==> config.mk <==
export PLATFORM = ihp-sg13g2
export DESIGN_NAME = hold_counter
export DESIGN_NICKNAME = d
export VERILOG_FILES = /design/src/rtl/hold_counter.sv
export SDC_FILE = /design/constraint.sdc
export NUM_CORES = 1
export LEC_CHECK = 0
export BUFFER_PORTS_ARGS = -buffer_cell sg13g2_buf_2
export CORE_AREA = 18 18 81 84
export DETAILED_ROUTE_END_ITERATION = 10
export DIE_AREA = 0 0 99 102
export PLACE_DENSITY = 0.3
export SLEW_MARGIN = 20
export SYNTH_ARGS = -nofsm -noshare
export SYNTH_HDL_FRONTEND = slang
export SYNTH_SLANG_ARGS = --single-unit
==> constraint.sdc <==
create_clock -name clock -period 1.81 [get_ports clock]
set_input_delay 0.0905 -clock clock [delete_from_list [all_inputs] [get_ports clock]]
set_output_delay 0.0905 -clock clock [all_outputs]
set_load 0.01 [all_outputs]
==> src/rtl/hold_counter.sv <==
// hold_counter
// ------------
// Up-counter with a hold input, used as a latency/delay timer inside the
// memory models. The count advances by one on every rising clock edge while
// hold is low and freezes while hold is high. Tying hold to at_max turns it
// into a saturating delay timer whose terminal count (all ones) marks
// "access complete"; the parent restarts the timer by pulsing reset low.
//
// Parameters
//   size    counter width in bits, 1..32 (default 4)
//
// Ports
//   clock   in   rising-edge clock
//   reset   in   asynchronous, active-low; clears cntr
//   hold    in   1 = keep current value, 0 = increment (modulo 2^size)
//   cntr    out  current count, driven straight from the register
//   at_max  out  combinational all-ones decode of cntr
module hold_counter #(
    parameter int size = 4
) (
    input  logic            clock,
    input  logic            reset,
    input  logic            hold,
    output logic [size-1:0] cntr,
    output logic            at_max
);

    // Increment constant sized to the counter so the add wraps naturally
    // at 2^size without any explicit modulo logic.
    localparam logic [size-1:0] step = size'(1);

    // NOTE: sequential state uses non-blocking assignments so every register
    // samples pre-edge values; the reset branch is in the sensitivity list,
    // which gives a truly asynchronous clear that beats any simultaneous edge.
    always_ff @(posedge clock or negedge reset) begin
        if (!reset) begin
            cntr <= '0;
        end else if (!hold) begin
            cntr <= cntr + step;
        end
    end

    // Pure decode, no register stage: at_max tracks cntr in the same cycle.
    assign at_max = &cntr;

endmodule

==> flow_metrics.env, run 1 <==
export IMPL_ys_warn_count=1
export IMPL_hpwl_um=516
export IMPL_cts_tree="built"
export IMPL_drt_metal2_wl_um=219
export IMPL_grt_pass1_vias=137
export IMPL_route_vias_total=122
export IMPL_htree_levels=1
export IMPL_ys_seq_area_share_pct=63.5
export IMPL_dr_pass1_iters=3
export IMPL_status="completed"
export IMPL_rows=17
export IMPL_period_needed_ns=0.773
export IMPL_setup_viol=0
export IMPL_dr_wl_metal3_um=426
export IMPL_reg_top3="cntr (4)"
export IMPL_nets=29
export IMPL_final_area_um2=399
export IMPL_clk_latency_ns=0.14
export IMPL_area_growth_pct=29.4
export IMPL_max_slew_margin_pct=95.4
export IMPL_p_leak_nw=224
export IMPL_cts_buffer_depth=2
export IMPL_post_place_ws_ns=1.16
export IMPL_top_register="cntr"
export IMPL_die_area_um2=10100
export IMPL_rsz0062_at_grt="false"
export IMPL_startpoint_type="flip-flop"
export IMPL_clk_pin_slew_ns=0.03
export IMPL_cap_violations=0
export IMPL_setup_ws_ns=1.04
export IMPL_hold_violations=0
export IMPL_antenna_cells=0
export IMPL_cts_repair_resized=0
export IMPL_grt_max_degree=6
export IMPL_skew_ns=0.00127
export IMPL_drive_above_1_share_pct=45.8
export IMPL_die_x_um=99
export IMPL_synth_cell_type_count=8
export IMPL_synth_top_area_cell="dfrbpq_1"
export IMPL_worstPathRequired_ns=1.72
export IMPL_min_period_over_period_pct=42.7
export IMPL_drt_initial_drc_count=6
export IMPL_drv_fanout=0
export IMPL_slew_viol_final=0
export IMPL_grt_overflow=0
export IMPL_fin_tns_setup_ns=0
export IMPL_synth_area_leaders="dfrbpq_1, xnor2_1, nand3b_1"
export IMPL_power_density_nw_per_um2=897
export IMPL_antenna_left=0
export IMPL_drcViolationCount=0
export IMPL_root_buffer="buf_2"
export IMPL_wire_per_inst_um=26.9
export IMPL_cts_hold_buffers_added=0
export IMPL_wirelength_um=646
export IMPL_gp_congestion=0.451
export IMPL_track_usage_pct=1.02
export IMPL_start_util_pct=7.69
export IMPL_clock_sinks=4
export IMPL_synth_cells=14
export IMPL_post_synth_cell_area_avg_um2=22.0
export IMPL_place_area_um2=372
export IMPL_wl_metal4_um=0
export IMPL_yosysTopAreaCellShare_pct=63.5
export IMPL_ys_ff_latch=4
export IMPL_port_buffers=7
export IMPL_cts_buffers=3
export IMPL_placedCellCount=21
export IMPL_crit_type="reg2out"
export IMPL_grt_first_pass_wirelength_um=943
export IMPL_antenna_found_initial=0
export IMPL_final_common_cell="buf_2"
export IMPL_max_vdd_ir_drop_uv=820
export IMPL_endpoint_kind="output port"
export IMPL_largest_reg_flops=4
export IMPL_cts_setup_buffers=0
export IMPL_final_cell_count_no_fill=24
export IMPL_nWellTaps=0
export IMPL_crit_arrival_ns=0.68
export IMPL_dieHeight_um=102
export IMPL_pin_count=8
export IMPL_fin_util_pct=9.95
export IMPL_synth_nets=17
export IMPL_worst_pin_slew_ns=0.115
export IMPL_timing_fmax_mhz=1290
export IMPL_hp_class="in2reg"
export IMPL_syn_area_um2=308
export IMPL_core_area_um2=4010
export IMPL_via_per_inst=5.08
export IMPL_final_cell_mix="buf_2, xnor2_1, dfrbpq_1"
export IMPL_cp_max_fo=5
==> cell type report <==
type / count / area [um^2]
clock buffers: 3 / 27.2
fillers: 313 / 3610
inverters: 1 / 5.44
multi-input cells: 9 / 107
flip-flops and latches: 4 / 196
repair buffers: 7 / 63.5
==> cell families after synthesis <==
| logic type | synth area share [%] |
|---|---|
| simple gates | 15.9 |
| flops | 63.5 |
| xor+xnor | 18.8 |
| buf+inv | 1.76 |
==> report_power, final <==
| part | switching (mW) | internal [mW] |
|---|---|---|
| Sequential | 0.0260 | 0.183 |
| Clock | 0.0227 | 0.0323 |
| Combinational | 0.0425 | 0.0510 |
| Total | 0.0911 | 0.267 |
==> final timing paths <==
| kind | cells past startpoint | startpoint | slack, ns | end |
|---|---|---|---|---|
| setup reg to reg | 3 | cntr[0] | 1.16 | cntr[3] |
| setup / recovery | 3 | cntr[0] | 1.04 | at_max |
| hold reg to reg | 1 | cntr[2] | 0.29 | cntr[2] |
| hold / removal | 2 | hold | 0.12 | cntr[0] |
| min in group asynchronous | 1 | reset | 0.16 | cntr[0] |
| max in group asynchronous | 1 | reset | 1.63 | cntr[2] |
==> Yosys cell counts (all sizes together) <==
master / number
nand3b: 1
nand3: 1
nand2b: 1
dfrbpq: 4
nor2: 2
inv: 1
xnor2: 4
==> metal layers <==
metal / track usage, % / part of all wire (%)
Metal2: 1.74 / 34
Metal3: 2.27 / 66
Metal4: 0 / 0
Metal5: 0 / 0
==> per-stage QoR <==
step / total power [mW] / hold WS (ns)
floorplan: 0.256 / 0.167
global placement: 0.307 / 0.270
detailed placement: 0.307 / 0.268
CTS: 0.365 / 0.120
global route: 0.383 / 0.117
finish: 0.358 / 0.122
==> worst max-delay path, stage by stage, from the launching register on <==
cell	delay, ns
dfrbpq_1	0.23
nand3_1	0.13
nor2_1	0.08
buf_2	0.10
(Power assumes the default switching activity.)
==> run 2: changes to the inputs <==
==> constraint.sdc (replaced) <==
create_clock -name clock -period 0.8 [get_ports clock]
set_input_delay 0.04 -clock clock [delete_from_list [all_inputs] [get_ports clock]]
set_output_delay 0.04 -clock clock [all_outputs]
set_load 0.01 [all_outputs]
==> run 2 against run 1 <==
  * Total power rose by 130%
  * Setup slack got worse by 0.97 ns
  * Critical path type unchanged
  * Utilization did not move
  * Sequential power rose by 130%
  * Hold slack got worse by 0.054 ns
  * Register-to-register slack got worse by 1.0 ns
  * Final area did not move
  * Critical path depth did not move
  * Wire length fell by 0.93%
==> flow_metrics.env, run 2 (same netlist as run 1, synthesis figures left out) <==
export IMPL_crit_chain="nand3_1 -> nor2_1 -> buf_2"
export IMPL_worst_pin_slew_ns=0.124
export IMPL_clock_sinks=4
export IMPL_antenna_found_initial=0
export IMPL_nWellTaps=0
export IMPL_die_area_um2=10100
export IMPL_max_slew_margin_pct=95.1
export IMPL_port_buffers=7
export IMPL_antenna_cells=0
export IMPL_startpoint_type="flip-flop"
export IMPL_slowest_stage="dfrbpq_1"
export IMPL_htree_levels=1
export IMPL_r2r_slack_ns=0.14
export IMPL_final_cell_count_no_fill=24
export IMPL_cts_tree="built"
export IMPL_period_needed_ns=0.731
export IMPL_timing_fmax_mhz=1370
export IMPL_crit_type="reg2out"
export IMPL_cts_hold_buffers_added=0
export IMPL_area_growth_pct=29.4
export IMPL_critPathTopFamily="flip-flops"
export IMPL_path_buf_inv=1
export IMPL_regToRegStartpoint="cntr[0]"
export IMPL_cts_buffer_depth=2
export IMPL_status="completed"
export IMPL_track_usage_pct=1.03
export IMPL_timing_rr_end="cntr[3]"
export IMPL_wirelength_um=640
export IMPL_die_x_um=99
export IMPL_wire_per_inst_um=26.7
export IMPL_holdPathStages=2
export IMPL_core_area_um2=4010
export IMPL_cap_violations=0
export IMPL_top_register="cntr"
export IMPL_power_density_nw_per_um2=2040
export IMPL_crit_cells=3
export IMPL_grt_max_degree=6
export IMPL_placedCellCount=21
export IMPL_final_cell_mix="buf_2, xnor2_1, dfrbpq_1"
export IMPL_route_vias_total=120
export IMPL_start_util_pct=7.69
export IMPL_drv_fanout=0
export IMPL_p_leak_nw=225
export IMPL_largest_reg_flops=4
export IMPL_dr_pass1_iters=3
export IMPL_drcViolationCount=0
export IMPL_endpoint_kind="output port"
export IMPL_hold_violations=0
export IMPL_grt_first_pass_wirelength_um=950
export IMPL_min_period_over_period_pct=91.3
export IMPL_drive_above_1_share_pct=45.8
export IMPL_max_vdd_ir_drop_uv=4810
export IMPL_final_common_cell="buf_2"
export IMPL_setup_viol=0
export IMPL_reg2reg_depth=3
export IMPL_via_per_inst=5.00
export IMPL_cts_setup_buffers=0
export IMPL_hpwl_um=511
export IMPL_pin_count=8
export IMPL_cts_repair_resized=0
export IMPL_grt_overflow=0
export IMPL_reg_top3="cntr (4)"
export IMPL_hp_class="in2reg"
export IMPL_fin_util_pct=9.95
export IMPL_grt_pass1_vias=140
export IMPL_crit_arrival_ns=0.69
export IMPL_worstPathRequired_ns=0.76
export IMPL_critPathMaxStageDelay_ns=0.23
export IMPL_skew_ns=0.00129
export IMPL_rows=17
export IMPL_cts_buffers=3
export IMPL_clk_pin_slew_ns=0.03
export IMPL_root_buffer="buf_2"
export IMPL_crit_end="at_max"
export IMPL_hold_ws_ns=0.0675
export IMPL_antenna_left=0
export IMPL_gp_congestion=0.451
export IMPL_drt_initial_drc_count=4
export IMPL_slew_viol_final=0
export IMPL_clk_latency_ns=0.14
export IMPL_rsz0062_at_grt="false"
export IMPL_nets=29
export IMPL_worstSetupStartpoint="cntr[0]"
export IMPL_fin_tns_setup_ns=0
export IMPL_dieHeight_um=102
export IMPL_cp_max_fo=5
==> run 2: cell counts in the layout (fill, tap and decap cells not counted) <==
Identical to the previous run, type by type.
==> run 2: worst min-delay path by stage <==
stage,start,to
4_1_cts,hold,cntr[0]
3_5_place_dp,hold,cntr[0]
3_3_place_gp,hold,cntr[0]
6_report,hold,cntr[0]
5_1_grt,hold,cntr[0]
2_1_floorplan,hold,cntr[0]
==> run 2: layout make-up <==
type                    instances  area [um^2]
fillers                       314         3610
repair buffers                  7         63.5
multi-input cells               9          107
inverters                       1         5.44
clock buffers                   3         27.2
flip-flops and latches          4          196
==> run 2: metal layers <==
| metal | track usage [%] | routed length, um | up-vias |
|---|---|---|---|
| Metal1 | - | - | 67 |
| Metal2 | 1.83 | 220 | 53 |
| Metal5 | 0 | 0 | - |
| Metal3 | 2.23 | 419 | 0 |
| Metal4 | 0 | 0 | 0 |
==> run 2: metrics by stage <==
| stage | instance area [um^2] | setup WS, ns | power, mW |
|---|---|---|---|
| 3_5_place_dp | 372 | 0.155 | 0.694 |
| 4_1_cts | 399 | 0.0620 | 0.826 |
| 6_report | 399 | 0.0692 | 0.815 |
| 2_1_floorplan | 308 | 0.185 | 0.578 |
| 5_1_grt | 399 | 0.0278 | 0.866 |
| 3_3_place_gp | 372 | 0.141 | 0.695 |
==> run 2: power breakdown <==
group | switching (mW) | total (mW) | internal, mW
Sequential | 0.0592 | 0.474 | 0.415
Combinational | 0.0998 | 0.215 | 0.115
Clock | 0.0528 | 0.126 | 0.0731
==> run 3: changes to the inputs <==
--- a/config.mk
+++ b/config.mk
@@ -6,10 +6,12 @@
 export NUM_CORES = 1
 export LEC_CHECK = 0
 export BUFFER_PORTS_ARGS = -buffer_cell sg13g2_buf_2
+export CELL_PAD_IN_SITES_DETAIL_PLACEMENT = 1
+export CELL_PAD_IN_SITES_GLOBAL_PLACEMENT = 1
 export CORE_AREA = 18 18 81 84
 export DETAILED_ROUTE_END_ITERATION = 10
 export DIE_AREA = 0 0 99 102
-export PLACE_DENSITY = 0.3
+export PLACE_DENSITY = 0.33
 export SLEW_MARGIN = 20
 export SYNTH_ARGS = -nofsm -noshare
 export SYNTH_HDL_FRONTEND = slang
==> run 3 against run 2 <==
  * Hold slack better by 0.012 ns
  * First-iteration DRC count is 100% higher
  * Fmax is 3.7% higher
  * Clock power hardly changed
  * Global-route usage is 0.10 points higher
  * Wire length is 5.3% higher
  * Die area stayed put
  * Largest power group unchanged
==> flow_metrics.env, run 3 (same netlist as run 1, synthesis figures left out) <==
export IMPL_status="completed"
export IMPL_die_area_um2=10100
export IMPL_cp_max_fo=4
export IMPL_via_per_inst=5.00
export IMPL_endpoint_kind="flip-flop"
export IMPL_cts_tree="built"
export IMPL_max_slew_margin_pct=95.5
export IMPL_gp_congestion=0.477
export IMPL_cap_violations=0
export IMPL_cts_buffers=3
export IMPL_switching_power_mw=0.223
export IMPL_crit_chain="nand3_1 -> buf_1 -> nor2_2 -> xnor2_1"
export IMPL_fin_tns_setup_ns=0
export IMPL_metal4_usage_pct=0
export IMPL_final_common_cell="buf_2"
export IMPL_worstHoldStart="hold"
export IMPL_timing_fmax_mhz=1420
export IMPL_p_leak_nw=224
export IMPL_die_x_um=99
export IMPL_nets=30
export IMPL_regToRegStartpoint="cntr[1]"
export IMPL_final_cell_count_no_fill=25
export IMPL_skew_ns=0.00481
export IMPL_clk_pin_slew_ns=0.03
export IMPL_grt_first_pass_wirelength_um=1030
export IMPL_setup_viol=0
export IMPL_max_vdd_ir_drop_uv=4770
export IMPL_clk_latency_ns=0.14
export IMPL_drv_fanout=0
export IMPL_cts_hold_buffers_added=0
export IMPL_min_to="cntr[0]"
export IMPL_nWellTaps=0
export IMPL_core_area_um2=4010
export IMPL_critPathMaxStageDelay_ns=0.21
export IMPL_dieHeight_um=102
export IMPL_grt_overflow=0
export IMPL_path_buf_inv=1
export IMPL_holdPathStages=2
export IMPL_drive_above_1_share_pct=52.0
export IMPL_route_vias_total=125
export IMPL_final_cell_mix="buf_2, xnor2_1, dfrbpq_1"
export IMPL_top_register="cntr"
export IMPL_wirelength_um=674
export IMPL_drcViolationCount=0
export IMPL_rows=17
export IMPL_htree_levels=1
export IMPL_drt_initial_drc_count=8
export IMPL_worstPathRequired_ns=0.82
export IMPL_antenna_cells=0
export IMPL_reg2reg_depth=4
export IMPL_power_density_nw_per_um2=2030
export IMPL_cts_buffer_depth=2
export IMPL_metal2_usage_pct=1.83
export IMPL_hold_violations=0
export IMPL_wire_per_inst_um=27.0
export IMPL_critPathTopFamily="flip-flops"
export IMPL_port_buffers=7
export IMPL_placedCellCount=21
export IMPL_largest_reg_flops=4
export IMPL_area_growth_pct=33.5
export IMPL_start_util_pct=7.69
export IMPL_crit_type="reg2reg"
export IMPL_slowest_stage="dfrbpq_1"
export IMPL_power_share_clock_pct=14.8
export IMPL_timing_rr_end="cntr[3]"
export IMPL_dr_pass1_iters=2
export IMPL_hp_class="in2reg"
export IMPL_rsz0062_at_grt="false"
export IMPL_reg_top3="cntr (4)"
export IMPL_intPower_mw=0.615
export IMPL_switching_share_pct=26.6
export IMPL_metal3_usage_pct=2.60
export IMPL_antenna_left=0
export IMPL_grt_max_degree=6
export IMPL_clock_sinks=4
export IMPL_antenna_found_initial=0
export IMPL_p_seq_share_pct=57.7
export IMPL_r2r_slack_ns=0.1
export IMPL_pin_count=8
export IMPL_grt_pass1_vias=148
export IMPL_worst_pin_slew_ns=0.113
export IMPL_crit_arrival_ns=0.72
export IMPL_period_needed_ns=0.704
export IMPL_track_usage_pct=1.14
export IMPL_slew_viol_final=0
export IMPL_combPwrFrac_pct=27.5
export IMPL_min_period_over_period_pct=88.1
export IMPL_root_buffer="buf_2"
export IMPL_startpoint_type="flip-flop"
export IMPL_top_usage_layer="Metal3"
-- run 3: cell types whose count changed in the layout (fill, tap and decap cells not counted), sizes merged --
cell,previous run,this run
buf,10,11
-- run 3: worst max-delay path by stage --
stage / from / endpoint / slack [ns] / cells after the start
floorplan: cntr[0] / cntr[3] / 0.19 / 3
global placement: cntr[0] / cntr[3] / 0.17 / 3
detailed placement: cntr[0] / cntr[3] / 0.15 / 3
CTS: cntr[0] / at_max / 0.05 / 3
global route: cntr[1] / at_max / 0.008 / 3
finish: cntr[1] / cntr[3] / 0.1 / 4
-- run 3: what timing repair did --
action / in CTS / in global routing
setup endpoints to repair: 0 / 1
gates resized for setup: 0 / 2
setup buffers: 0 / 1
-- run 3: worst reg2reg max path, stage delays in order, from the launching register on --
cell      delay, ns
dfrbpq_1       0.21
nand3_1        0.14
buf_1          0.10
nor2_2         0.05
xnor2_1        0.08
-- run 3: cell type report --
class | count | area (um^2)
Sequential cell | 4 | 198
Multi-Input combinational cell | 9 | 111
Timing Repair Buffer | 8 | 70.8
Fill cell | 312 | 3600
Clock buffer | 3 | 27.2
Inverter | 1 | 5.44
-- run 3: power by group through the flow --
| stage | Combinational [mW] | Sequential (mW) | Clock [mW] |
|---|---|---|---|
| 6_report | 0.230 | 0.483 | 0.124 |
| 3_3_place_gp | 0.219 | 0.469 | 0 |
| 4_1_cts | 0.222 | 0.479 | 0.130 |
| 3_5_place_dp | 0.222 | 0.481 | 0 |
| 2_1_floorplan | 0.0900 | 0.488 | 0 |
| 5_1_grt | 0.259 | 0.496 | 0.140 |
-- run 3: metal layers --
metal / share of wire [%] / wire length (um)
Metal3: 66 / 444
Metal2: 34 / 229
Metal5: 0 / 0
Metal4: 0 / 0
-- run 3: metrics by stage --
step | util [%] | setup slack, ns | power, mW | hold slack [ns] | cell area, um^2
2_1_floorplan | - | 0.185 | 0.578 | 0.117 | 308
3_3_place_gp | 9.28 | 0.165 | 0.688 | 0.210 | 372
3_5_place_dp | 9.28 | 0.155 | 0.703 | 0.218 | 372
4_1_cts | 9.95 | 0.0512 | 0.831 | 0.0736 | 399
5_1_grt | 10.3 | 0.00773 | 0.896 | 0.0726 | 412
6_report | 10.3 | 0.0956 | 0.837 | 0.0790 | 412
